--- src/rtl/conv_serial_stream.sv ---
// Streaming K x K valid-region correlation over a buffered IMG_H x IMG_W frame,
// one multiply-accumulate per cycle, results returned as a valid/ready stream.
module conv_serial_stream #(
    parameter int DATA_W = 8,
    parameter int IMG_W  = 4,
    parameter int IMG_H  = 4,
    parameter int K      = 3,
    parameter int ACC_W  = 20,
    parameter int OUT_W  = 8,
    parameter int SAT    = 1
) (
    input  logic                      clk,
    input  logic                      rst,
    input  logic                      k_we,
    input  logic [$clog2(K*K)-1:0]    k_addr,
    input  logic [DATA_W-1:0]         k_data,
    input  logic                      start,
    input  logic                      in_valid,
    output logic                      in_ready,
    input  logic [DATA_W-1:0]         in_data,
    output logic                      out_valid,
    input  logic                      out_ready,
    output logic [OUT_W-1:0]          out_data,
    output logic                      out_last,
    output logic                      busy,
    output logic                      done,
    output logic [2:0]                dbg_state
);
    localparam int NT       = K * K;
    localparam int NPIX     = IMG_W * IMG_H;
    localparam int OUT_COLS = IMG_W - K + 1;
    localparam int OUT_ROWS = IMG_H - K + 1;
    localparam int TW = (NT > 1) ? $clog2(NT) : 1;
    localparam int PW = (NPIX > 1) ? $clog2(NPIX) : 1;
    localparam int KW = (K > 1) ? $clog2(K) : 1;
    localparam int RW = (OUT_ROWS > 1) ? $clog2(OUT_ROWS) : 1;
    localparam int CW = (OUT_COLS > 1) ? $clog2(OUT_COLS) : 1;

    if (K > IMG_W || K > IMG_H) begin : g_bad_kernel
        $error("conv_serial_stream: K larger than the image");
    end
    if (ACC_W < 2 * DATA_W + $clog2(NT) || OUT_W > ACC_W) begin : g_bad_acc
        $error("conv_serial_stream: ACC_W too narrow for the kernel sum");
    end

    // Handshakes: a pixel moves when in_valid && in_ready at a rising edge, a
    // result moves when out_valid && out_ready; out_valid/out_data hold until then.
    typedef enum logic [2:0] {
        S_IDLE = 3'd0,
        S_LOAD = 3'd1,
        S_MAC  = 3'd2,
        S_EMIT = 3'd3,
        S_DONE = 3'd4
    } state_t;

    state_t              state;
    logic [DATA_W-1:0]   kernel [NT];
    logic [DATA_W-1:0]   frame  [NPIX];
    logic [ACC_W-1:0]    acc;
    logic [ACC_W-1:0]    acc_next;
    logic [2*DATA_W-1:0] prod;
    logic [PW-1:0]       pix_cnt;
    logic [PW-1:0]       pix_addr;
    logic [RW-1:0]       row;
    logic [CW-1:0]       col;
    logic [TW-1:0]       tap;
    logic [KW-1:0]       kr;
    logic [KW-1:0]       kc;
    logic                last_pos;

    // kr/kc track tap/K and tap%K so no divider is needed.
    assign pix_addr  = PW'((32'(row) + 32'(kr)) * IMG_W + 32'(col) + 32'(kc));
    assign prod      = {{DATA_W{1'b0}}, frame[pix_addr]} * {{DATA_W{1'b0}}, kernel[tap]};
    assign acc_next  = acc + ACC_W'(prod);
    assign last_pos  = (row == RW'(OUT_ROWS - 1)) && (col == CW'(OUT_COLS - 1));
    assign dbg_state = state;

    function automatic logic [OUT_W-1:0] reduce(input logic [ACC_W-1:0] a);
        if (SAT != 0 && (a >> OUT_W) != '0) reduce = '1;
        else                                reduce = a[OUT_W-1:0];
    endfunction

    // Frame contents are don't-care until overwritten by a LOAD, so no reset.
    always_ff @(posedge clk) begin
        if (in_ready && in_valid) frame[pix_cnt] <= in_data;
    end

    always_ff @(posedge clk or negedge rst) begin
        if (!rst) begin
            state     <= S_IDLE;
            for (int i = 0; i < NT; i++) kernel[i] <= '0;
            acc       <= '0;
            pix_cnt   <= '0;
            row       <= '0;
            col       <= '0;
            tap       <= '0;
            kr        <= '0;
            kc        <= '0;
            in_ready  <= 1'b0;
            out_valid <= 1'b0;
            out_data  <= '0;
            out_last  <= 1'b0;
            busy      <= 1'b0;
            done      <= 1'b0;
        end else begin
            unique case (state)
                S_IDLE: begin
                    if (k_we && (32'(k_addr) < NT)) kernel[k_addr] <= k_data;
                    if (start) begin
                        state    <= S_LOAD;
                        pix_cnt  <= '0;
                        in_ready <= 1'b1;
                        busy     <= 1'b1;
                    end
                end
                S_LOAD: begin
                    if (in_valid) begin
                        pix_cnt <= pix_cnt + 1'b1;
                        if (pix_cnt == PW'(NPIX - 1)) begin
                            in_ready <= 1'b0;
                            state    <= S_MAC;
                            row      <= '0;
                            col      <= '0;
                            tap      <= '0;
                            kr       <= '0;
                            kc       <= '0;
                            acc      <= '0;
                        end
                    end
                end
                S_MAC: begin
                    acc <= acc_next;
                    if (tap == TW'(NT - 1)) begin
                        tap       <= '0;
                        kr        <= '0;
                        kc        <= '0;
                        state     <= S_EMIT;
                        out_valid <= 1'b1;
                        out_data  <= reduce(acc_next);
                        out_last  <= last_pos;
                    end else begin
                        tap <= tap + 1'b1;
                        if (kc == KW'(K - 1)) begin
                            kc <= '0;
                            kr <= kr + 1'b1;
                        end else begin
                            kc <= kc + 1'b1;
                        end
                    end
                end
                S_EMIT: begin
                    if (out_ready) begin
                        out_valid <= 1'b0;
                        out_last  <= 1'b0;
                        if (out_last) begin
                            state <= S_DONE;
                            done  <= 1'b1;
                        end else begin
                            acc   <= '0;
                            state <= S_MAC;
                            if (col == CW'(OUT_COLS - 1)) begin
                                col <= '0;
                                row <= row + 1'b1;
                            end else begin
                                col <= col + 1'b1;
                            end
                        end
                    end
                end
                S_DONE: begin
                    done  <= 1'b0;
                    busy  <= 1'b0;
                    state <= S_IDLE;
                end
                default: state <= S_IDLE;
            endcase
        end
    end
endmodule

--- config.mk ---
export PLATFORM = asap7
export DESIGN_NAME = conv_serial_stream
export DESIGN_NICKNAME = d
export VERILOG_FILES = /design/src/rtl/conv_serial_stream.sv
export SDC_FILE = /design/constraint.sdc
export NUM_CORES = 1
export LEC_CHECK = 0
export ABC_AREA = 1
export BUFFER_PORTS_ARGS = -buffer_cell BUFx2_ASAP7_75t_R
export CAP_MARGIN = 20
export CELL_PAD_IN_SITES_DETAIL_PLACEMENT = 1
export CELL_PAD_IN_SITES_GLOBAL_PLACEMENT = 1
export CORE_ASPECT_RATIO = 1.1
export CORE_MARGIN = 1
export CORE_UTILIZATION = 55
export CORNER = BC
export CTS_CLUSTER_SIZE = 24
export DETAILED_ROUTE_END_ITERATION = 12
export PLACE_DENSITY_LB_ADDON = 0.1
export SYNTH_ARGS = -nofsm -noshare
export SYNTH_HDL_FRONTEND = slang
export SYNTH_SLANG_ARGS = --single-unit
--- constraint.sdc ---
# times in ps, capacitances in fF
create_clock -name clk -period 2170 [get_ports clk]
set_input_delay 108.5 -clock clk [delete_from_list [all_inputs] [get_ports clk]]
set_output_delay 108.5 -clock clk [all_outputs]
set_load 1 [all_outputs]
Word level (Yosys, flattened, before mapping)
Memories as Yosys holds them, arrays and structs flattened.
Cells that the tools add are included.
{ "totals": {"reg_bits": 122, "output_inout_bits": 16, "word_cells": 140, "ram_bits": 128, "n_memories": 1, "in_bits": 26} }
{ "op_classes": {"n_mul": 1, "bitwise": 2, "mux": 57, "addsub": 10, "n_eq_ne": 16, "order_cmp": 4, "n_reduce_logical": 26} }
{ "mem_list": {"columns": ["memory", "words", "width", "read_ports", "rd_ports_with_merged_regs", "wr", "line", "source"], "rows": [
  ["frame", 16, 8, 1, 0, 1, "58", "logic [DATA_W-1:0] frame [NPIX];"]
]} }
{ "op_table": {"columns": ["cell", "count"], "rows": [
  ["20-bit two-way mux", 4],
  ["72-bit bitwise mux", 1],
  ["20-bit case mux with 3 select lines", 1],
  ["8-bit binary-select mux with 4-bit select", 1],
  ["8-bit demux with 4-bit select", 1],
  ["8-bit two-way mux", 4],
  ["20-bit by 16-bit adder with 20-bit output", 1],
  ["4-bit two-way mux", 5],
  ["20-bit nonzero test", 1],
  ["3-bit two-way mux", 6],
  ["8-bit by 8-bit multiplier with 16-bit output", 1],
  ["1-bit two-way mux", 16],
  ["2-bit != test (second input constant)", 8],
  ["4-bit case mux with 2 select lines", 2],
  ["5-bit AND reduction", 3],
  ["1-bit case mux with 2 select lines", 7],
  ["2-bit two-way mux", 6],
  ["3-bit case mux with 4 select lines", 1],
  ["3-bit AND reduction", 4],
  ["2-bit nonzero test", 6],
  ["5-bit >= comparator (second input constant)", 2],
  ["4-bit NOT with 5-bit output", 2],
  ["4-bit by 1-bit adder with 4-bit output (second input constant)", 2],
  ["4-bit equality test (second input constant)", 2],
  ["other kinds (19)", 29]
]} }

Logic depth before layout (Yosys ltp)
Gate-level depths: netlist (run 1).
{ "logic_depth": {"depth_word": 8, "mapped_depth": 39, "ltp_nobuf": 34} }

Worst setup path before layout (run 1)
No wires, ideal clock.
{ "synth_path": {"path_type": "register to register", "from": "reg kc[0]", "to": "reg out_data[0]", "n_path_buf": 7, "stages_incl_launch_ff": 39, "setup_ps": 15.2, "t_arrival_ps": 764.8, "setup_slack_ps": 1390.0, "period_less_slack_ps": 780.0, "required_time_ps": 2154.8, "cell_sequence": "DFFASRHQNx1 BUFx6f XOR2x2 BUFx3 BUFx6f BUFx2 BUFx2 BUFx2 NAND2x1 OA211x2 OA21x2 OA21x2 AO21x1 BUFx2 NAND2x1 FAx1 FAx1 INVx1 [3 not listed] XOR2x2 INVx1 OAI21x1 AOI21x1 NOR3x1 OA21x2 AOI21x1 INVx1 OAI21x1 OAI21x1 NOR2x1 OAI21x1 AOI21x1 OAI21x1 NOR2x2 NAND3x2 NOR3x2 AOI21x1"} }
{ "synth_via": {"elab_chain_len": 6} }
{ "synth_rtl": {"columns": ["element", "line", "source"], "rows": [
  ["from (decl)", "68", "logic [KW-1:0] kc;"],
  ["from (signal assigned)", "147", "kc <= kc + 1'b1;"],
  ["4-bit by 2-bit adder with 4-bit output (*)", "72", "assign pix_addr = PW'((32'(row) + 32'(kr)) * IMG_W + 32'(col) + 32'(kc));"],
  ["memory read 16 x 8 bit (*)", null, null],
  ["8-bit by 8-bit multiplier with 16-bit output (*)", "73", "assign prod = {{DATA_W{1'b0}}, frame[pix_addr]} * {{DATA_W{1'b0}}, kernel[tap]};"],
  ["20-bit by 16-bit adder with 20-bit output (*)", "74", "assign acc_next = acc + ACC_W'(prod);"],
  ["20-bit nonzero test", "79", "if (SAT != 0 && (a >> OUT_W) != '0) reduce = '1;"],
  ["8-bit two-way mux (*)", "79", null],
  ["to (signal assigned)", "139", "out_data <= reduce(acc_next);"],
  ["to (decl)", "23", "output logic [OUT_W-1:0] out_data,"]
]} }
Mark *: on every way between the ends. The rest lies on a longest branch, timed or not.
A chain may end at the register's enable or synchronous reset.

Final worst setup path (run 1)
{ "layout_path": {"from": "reg kc[0]", "to": "reg out_data[1]"} }
Same word-level chain as after synthesis.

==> results.md, run 1 <==
* Post-Syn Area at 238 µm²
* Post-synthesis register bit count at 250
* Crit path time final at 923 ps
* R2R setup slack at 1247 ps
* Nets@finish at 2059
* DPL Wire Length at 3.74 mm
* Num rows at 80
* Slew headroom at 26.1%
* Diodes inserted at 0
* Critical-path top delay cell: INVx1
* Measured slew at the worst slew-check pin at 237 ps
* Hold slack at 45.3 ps
* CTS max path bufs at 3
* Most frequent cells in the layout: INVx1 (266), NOR2x1 (247), AO21x1 (237), NAND2x1 (174), DFFHQNx1 (128)
* Post-synthesis async set-or-reset flop share at 48.8%
* Sequential-to-total area share from yosys stat at 35.1%
* # IOs at 42
* DRC at 0
* Total GRT Usage at 12.0%
* Finished Core Util at 58.5%
* Die Area at 520 µm²
* H-tree levels at 1
* Die height at 23.8 µm
* CTS Root Cell: BUFx8
* Buf/Inv on CP at 6
* Worst r2r src: kc[0]
* Worst skew pair latency at 67 ps
* Global route overflow at 0
* Setup Buffers After CTS at 0
* Worst Skew at 6.72 ps
* Synthesized area per cell at 0.125 µm²
* Final hold violation count at 0
* Mapped Cells at 1904
* CP Launch Point: kc[0]
* Drt total wl at 5.17 mm
* Wire length of the first global-routing pass at 8.09 mm
* CTS tree: done
* DRT Pass-1 Iters at 4
* Top fanout value on the critical path at 65
* Area of the core at 427 µm²
* Ys flop type: DFFHQNx1
* Cell family with most CP delay: buffers and inverters
* Area grow syn2layout at 4.77%
* CTS buffer count at 15
* CP max stage delay at 118 ps
* Final setup TNS at 0 ps
* Clock sink count at 250
* WP data required at 2220 ps
* Drt initial violations at 314
* Vias at 16100
* Max Clk Rate at 1080 MHz
* RSZ-0062 raised after global routing: false
* Vias per cell at 7.48
* Vias in the first global route at 15300
* Final period util at 42.6%
* Hold Path Class: register to register
* Final setup fails at 0
* Resized Gates After CTS at 0
* Share of cells above drive strength 1 at 18.6%
* Maxcap violations at 0
* Yosys warnings at 1
* Initial Util at 55.8%
* Chip width at 21.8 µm
* Hold_sp: frame[8][4]
* Critical Path Source Type: register
* Worst setup EP type: register
* # port buffers at 41
* Outcome: finished clean
* Clock slew at reported path FFs at 13 ps
* Max-slew violations at 0
* CP Data Arrival Time at 974 ps
* Wire per inst at 2.40 µm
* Commonest non-fill, non-tap cell in the layout: INVx1
* Largest net degree at the start of global routing at 66
* Hold_buf cts at 0
* Critical path type: register to register
* Post-synth cell types at 37
* Routability cong. at 0.571
* Final ANT Viol Nets at 0
[path summary, 6_finish.rpt]
check                                   end  depth (start not counted)
worst max-delay path            out_data[1]                         33
worst min-delay path            frame[8][4]                          2
worst max register to register  out_data[1]                         33
worst min register to register  frame[8][4]                          2
max in group asynchronous        pix_cnt[3]                          3
min in group asynchronous        kernel[45]                          1
[cell usage after synthesis (2+ instances only)]
library cell    n  area, µm²
INVx1         266       11.6
NOR2x1        247       21.6
AO21x1        237       20.7
NAND2x1       174       15.2
DFFHQNx1      128       37.3
DFFASRHQNx1   122       46.2
OA21x2        121       12.3
AOI21x1       107       12.5
OAI21x1        90       10.5
AND2x2         78       6.82
BUFx2          77       5.61
XOR2x2         51       8.18
FAx1           45       9.19
AND3x1         29       2.54
AO32x1         20       2.33
OA211x2        18       2.10
NAND3x1        11       1.76
OAI22x1        10       1.46
BUFx6f          9       1.31
AOI211x1        8       1.40
BUFx3           8      0.700
OR2x2           8      0.700
XNOR2x2         7       1.12
NOR3x1          6      0.962
NAND2x2         5      0.729
MAJx2           4      0.525
BUFx4f          3      0.350
INVx2           3      0.175
NOR2x2          3      0.437
NAND3x2         2      0.583
[worst reg2reg max path: cells and delay by family, from the launching register on]
family	cells	stage delay [ps]
buffers and inverters	6	205
AOI/OAI and AO/OA	13	182
xor gates and xnor gates	2	145
and+or+nand+nor	8	151
adders and majority gates	4	163
DFF	1	64
[final cells by class]
cell class	count	area [µm²]
fillers	3176	177
multi-input cells	1286	135
flip-flops and latches	250	83.6
inverters	269	11.8
clock buffers	21	5.53
tie cells	122	5.34
well taps	160	4.67
repair buffers	44	3.50
clock inverters	4	0.612
[sequential cells by signal, indices dropped and copies added (netlist names), 2 cells and up]
register and count:
kernel 72, kr 2, pix_cnt 4, kc 2
frame 128, tap 4, out_data 8, acc 20
dbg_state 3
[per-stage QoR]
step / std cells / worst slack, ps / instance area, µm²
6_report: 2156 / 1247 / 250
4_1_cts: 2156 / 1248 / 250
3_3_place_gp: 2130 / 1266 / 243
5_1_grt: 2156 / 1207 / 250
3_5_place_dp: 2131 / 1248 / 243
2_1_floorplan: 2025 / 1390 / 244
[logic make-up after synthesis]
group                      after synthesis  synth area share (%)
AOI/OAI and AO/OA                      613                  26.7
and+or+nand+nor                        566                  21.8
buffers and inverters                  367                  8.42
DFF                                    250                  35.1
xor gates and xnor gates                58                  3.90
adders and majority gates               49                  4.08
other                                    1                0.0184
[metal layers]
metal | vias up | GRT usage, % | part of all wire [%] | wire length, µm
M7 | - | 0 | 0 | 0
M6 | 0 | 0 | 0 | 0
M2 | 9240 | 28.6 | 38 | 1970
M4 | 58 | 1.58 | 8.3 | 430
M5 | 0 | 1.29 | 1.2 | 62
M3 | 774 | 26.6 | 52 | 2710
M1 | 6051 | - | - | -
Power of run 1 is not shown: default switching activity piles up to over one toggle a cycle in this logic, so the estimate is an artifact.
==> run 2, diff against run 1 <==
- ABC_AREA: 1 -> 0
- CORE_UTILIZATION: 55 -> 51
- clock period: 2170 -> 930 ps (I/O delays scaled with it)
==> run 2 against run 1 <==
Sequential cell count unchanged. Final cell count decreased by 7.4%. Global-route usage decreased by 0.54 points. Utilization decreased by 4.9 points. Via count decreased by 2.2%. Fmax increased by 12%. Critical path depth decreased by 6. Die area increased by 4.1%. Register-to-register slack got worse by 1100 ps. Highest routed layer unchanged. Design area decreased by 3.9%. Sequential share of layout area increased by 1.3 points.
==> results.md, run 2 <==
* # IOs at 42
* CP Launch Point: col
* Global route overflow at 0
* Most frequent cells in the layout: NAND2x1 (232), AO21x1 (192), OA21x2 (166), INVx1 (151), DFFHQNx1 (128)
* Worst skew pair latency at 65 ps
* CTS buffer count at 15
* Top post-synthesis cells by area: DFFASRHQNx1 (20%), DFFHQNx1 (16%), NAND2x1 (8.8%)
* Post-synthesis async set-or-reset flop share at 48.8%
* Wire per inst at 2.60 µm
* Synthesized area per cell at 0.130 µm²
* Total GRT Usage at 11.5%
* R2r endpoint: out_data[2]
* Clock slew at reported path FFs at 15 ps
* Worst setup EP type: register
* Top-count cell post-synth: NAND2x1
* Final ANT Viol Nets at 0
* Max Clk Rate at 1210 MHz
* CTS Root Cell: BUFx8
* Drt total wl at 5.20 mm
* Sequential-to-total area share from yosys stat at 36.2%
* DPL Wire Length at 3.68 mm
* Maxcap violations at 0
* Final setup TNS at 0 ps
* Top cell type's share of synthesized area at 20.0%
* Hold_buf cts at 0
* Routability cong. at 0.576
* Area grow syn2layout at 3.99%
* CTS tree: done
* Yosys warnings at 1
* Initial Util at 51.5%
* Finished Core Util at 53.5%
* Hold_sp: k_data[0]
* Critical Path Source Type: register
* Final setup fails at 0
* Non-filler instance count after layout at 1996
* CP max stage delay at 79 ps
* Post-synthesis register bit count at 250
* Measured slew at the worst slew-check pin at 176 ps
* Critical path type: register to register
* Chip width at 22.3 µm
* Path depth of the worst reg2reg path at 27
* Mapped Cells at 1770
* Largest net degree at the start of global routing at 63
* Most flop-heavy register: frame
* Hold depth at 2
* Worst Hold End: kernel[64]
* Largest register FFs at 128
* Largest regs: frame (128), kernel (72), acc (20)
* DRC at 0
* H-tree levels at 1
* CTS max path bufs at 3
* RSZ-0062 raised after global routing: false
* Final Instance Area at 240 µm²
* Setup Buffers After CTS at 0
* Crit path time final at 828 ps
* Vias at 15800
* Diodes inserted at 0
* Area of the core at 448 µm²
* CP Data Arrival Time at 885 ps
* Cell family with most CP delay: simple AND/OR/NAND/NOR gates
* Buf/Inv on CP at 4
* Vias in the first global route at 14800
* Most used cell, CP: FAx1
* Area leader, netlist: DFFASRHQNx1
* Vias per cell at 7.90
* Most instantiated cells after synthesis: NAND2x1 (232), AO21x1 (192), OA21x2 (166), INVx1 (151), DFFHQNx1 (128)
* Clock sink count at 250
* DRT Pass-1 Iters at 4
* Hold Path Class: input pin to register
* Top fanout value on the critical path at 16
* Critical-path top delay cell: DFFASRHQNx1
* Die height at 24.3 µm
* Ys flop type: DFFHQNx1
* Final hold violation count at 0
* # port buffers at 41
* Post-synth cell types at 49
* Resized Gates After CTS at 0
* Share of cells above drive strength 1 at 29.1%
* R2R setup slack at 102 ps
* Worst Skew at 7.13 ps
* Max-slew violations at 0
* Slew headroom at 44.9%
* Num rows at 82
* Placed cell areas at 234 µm²
* Multi-input gate area at 130 µm²
* Drt initial violations at 311
* Fillers at 3137
* Outcome: finished clean
* Commonest non-fill, non-tap cell in the layout: NAND2x1
* Wire length of the first global-routing pass at 8.08 mm
* Post-Syn Area at 231 µm²
* WP data required at 987 ps
* Final period util at 89.0%
* Sequential Area at 83.6 µm²
* Nets@finish at 1895
* Die Area at 542 µm²
* Cell total after placement at 1971
* Worst r2r src: col
## run 2: cell count changes after synthesis, moves of 49 or more
cell / change
OA211x2: +49
AOI21x1: -92
OAI21x1: -69
NOR2x1: -159
NAND2x1: +58
INVx1: -115
OR3x1: +55
## run 2: cells by family after synthesis
| group | count (synthesis) | share of synthesized area (%) |
|---|---|---|
| adder cells (fa/ha/maj) | 60 | 4.83 |
| other | 1 | 0.0190 |
| AO/OA/AOI/OAI | 531 | 24.5 |
| buffers and inverters | 287 | 7.45 |
| XOR/XNOR | 65 | 4.54 |
| AND/OR/NAND/NOR | 576 | 22.4 |
| flip-flops | 250 | 36.2 |
## run 2: how the worst max path moves through the flow
| stage | to | slack [ps] | cells past startpoint |
|---|---|---|---|
| global placement | out_data[3] | 128 | 27 |
| CTS | out_data[2] | 108 | 27 |
| finish | out_data[2] | 102 | 27 |
| detailed placement | out_data[3] | 114 | 27 |
| global route | out_data[3] | 82 | 27 |
| floorplan | out_data[0] | 182 | 31 |
## run 2: layout make-up
type | count | share of cell area, %
sequential | 250 | 34.8
multi-input combinational | 1232 | 54.2
clock buffer | 21 | 2.18
timing repair buffer | 51 | 1.62
inverter | 152 | 2.78
clock inverter | 4 | 0.231
tap | 164 | 1.99
tie | 122 | 2.22
## run 2: layer usage
| metal | GRT usage (%) | routed length (µm) |
|---|---|---|
| M4 | 1.99 | 412 |
| M5 | 1.25 | 58 |
| M6 | 0 | 0 |
| M7 | 0 | 0 |
| M3 | 24.6 | 2630 |
| M2 | 27.7 | 2100 |
## run 2: per-stage QoR
step           worst slack [ps]  hold WS (ps)
2_1_floorplan               182          29.6
3_3_place_gp                128          38.6
3_5_place_dp                114          39.0
4_1_cts                     108         0.587
5_1_grt                    82.2          1.47
6_report                    102          3.39
Power of run 2 is left out for the same reason.
==> run 3, diff against run 2 <==
- PLACE_DENSITY: unset -> 0.79
- PLACE_DENSITY_LB_ADDON: 0.1 -> unset
==> run 3 against run 2 <==
Die area is the same. Hold slack worse by 0.56 ps. Design area grew 0.25%. Fmax is 1.4% higher. Wire length decreased by 1.8%. Global-route usage fell by 0.20 points. Largest cell class unchanged.
==> results.md, run 3 (same netlist as run 2, synthesis figures left out) <==
* Worst skew pair latency at 66 ps
* CTS max path bufs at 3
* Vias in the first global route at 14800
* # port buffers at 41
* Share of cells above drive strength 1 at 29.3%
* PnR worst setup slack at 114 ps
* CP Data Arrival Time at 876 ps
* Area grow syn2layout at 4.25%
* CP max stage delay at 69 ps
* Setup Buffers After CTS at 0
* Top fanout value on the critical path at 33
* Placed cell areas at 234 µm²
* Slew headroom at 54.3%
* Final setup TNS at 0 ps
* Vias at 15800
* Critical Path Source Type: register
* Clock slew at reported path FFs at 18 ps
* CP Launch Point: kc[0]
* Max-slew violations at 0
* Nets@finish at 1901
* Critical path type: register to register
* Wire per inst at 2.55 µm
* Worst Skew at 6.65 ps
* Initial Util at 51.5%
* Most frequent cells in the layout: NAND2x1 (232), AO21x1 (192), OA21x2 (166), INVx1 (152), DFFHQNx1 (128)
* Worst setup EP type: register
* RSZ-0062 raised after global routing: false
* Clock sink count at 250
* Final period util at 87.8%
* Max Clk Rate at 1230 MHz
* Outcome: finished clean
* Routability cong. at 0.588
* Drt initial violations at 296
* Final setup fails at 0
* DRC at 0
* Most flop-heavy register: frame
* Largest register FFs at 128
* Fillers at 3070
* Die height at 24.3 µm
* Hold_buf cts at 0
* Area of the core at 448 µm²
* Num rows at 82
* Commonest non-fill, non-tap cell in the layout: NAND2x1
* Hold_sp: k_data[0]
* Dpl ws at 125 ps
* WP data required at 989 ps
* Worst r2r src: kc[0]
* Wire length of the first global-routing pass at 8.00 mm
* Non-filler instance count after layout at 2002
* Die Area at 542 µm²
* Total GRT Usage at 11.3%
* Hold Path Class: input pin to register
* Resized Gates After CTS at 0
* H-tree levels at 1
* Final hold violation count at 0
* # IOs at 42
* Maxcap violations at 0
* Final ANT Viol Nets at 0
* Critical-path top delay cell: FAx1
* Final Instance Area at 241 µm²
* Most used cell, CP: FAx1
* DPL Wire Length at 3.60 mm
* Measured slew at the worst slew-check pin at 146 ps
* Crit path time final at 816 ps
* CTS buffer count at 15
* Global route overflow at 0
* Vias per cell at 7.88
* DRT Pass-1 Iters at 4
* Largest net degree at the start of global routing at 67
* Diodes inserted at 0
* Drt total wl at 5.11 mm
* CTS Root Cell: BUFx8
* Cell total after placement at 1973
* CTS tree: done
* Chip width at 22.3 µm
* Largest regs: frame (128), kernel (72), acc (20)
* Buf/Inv on CP at 4
* Cell family with most CP delay: simple AND/OR/NAND/NOR gates
run 3: changes by cell type in the layout (fill, tap and decap cells not counted), sizes merged:
cell	before	now
BUF	72	78
CKINVDC	1	0
INV	155	156
run 3: area by class of cell:
cell class                 instances  area (µm²)  area share, %
sequential                       250        83.6           34.7
clock buffer                      21        5.31           2.21
multi-input combinational       1232         130           54.0
tap                              164        4.78           1.99
timing repair buffer              57        4.65           1.93
clock inverter                     4       0.292          0.121
tie                              122        5.34           2.22
inverter                         152        6.66           2.77
run 3: path summary, 6_finish.rpt:
| check | slack [ps] | cells after the start | to |
|---|---|---|---|
| setup / recovery | 114 | 26 | out_data[7] |
| hold / removal | 3 | 2 | kernel[64] |
| setup reg to reg | 114 | 26 | out_data[7] |
| hold reg to reg | 39 | 1 | out_valid |
| max in group asynchronous | 827 | 4 | kernel[38] |
| min in group asynchronous | 10 | 3 | acc[6] |
run 3: per-layer routing:
layer,part of all wire (%),wire length (µm),global-route usage [%]
M2,40,2060,27.4
M3,51,2590,24.2
M4,7.4,378,1.47
M5,1.5,76,1.54
M6,0,0,0
M7,0,0,0
run 3: stage by stage:
step | hold slack [ps] | util (%)
floorplan | 29.6 | -
CTS | 0.918 | 53.5
detailed placement | 38.8 | 52.3
global route | 0.705 | 53.7
global placement | 38.4 | 52.3
finish | 2.83 | 53.7
run 3: worst reg2reg max path, delay by kind of cell, from the launching register on:
family	cells	stage delay, ps
simple gates	8	236
fa+ha+maj	4	166
compound gates	7	142
xor+xnor	3	129
buf+inv	4	78
flops	1	59
Power of run 3 is left out for the same reason.
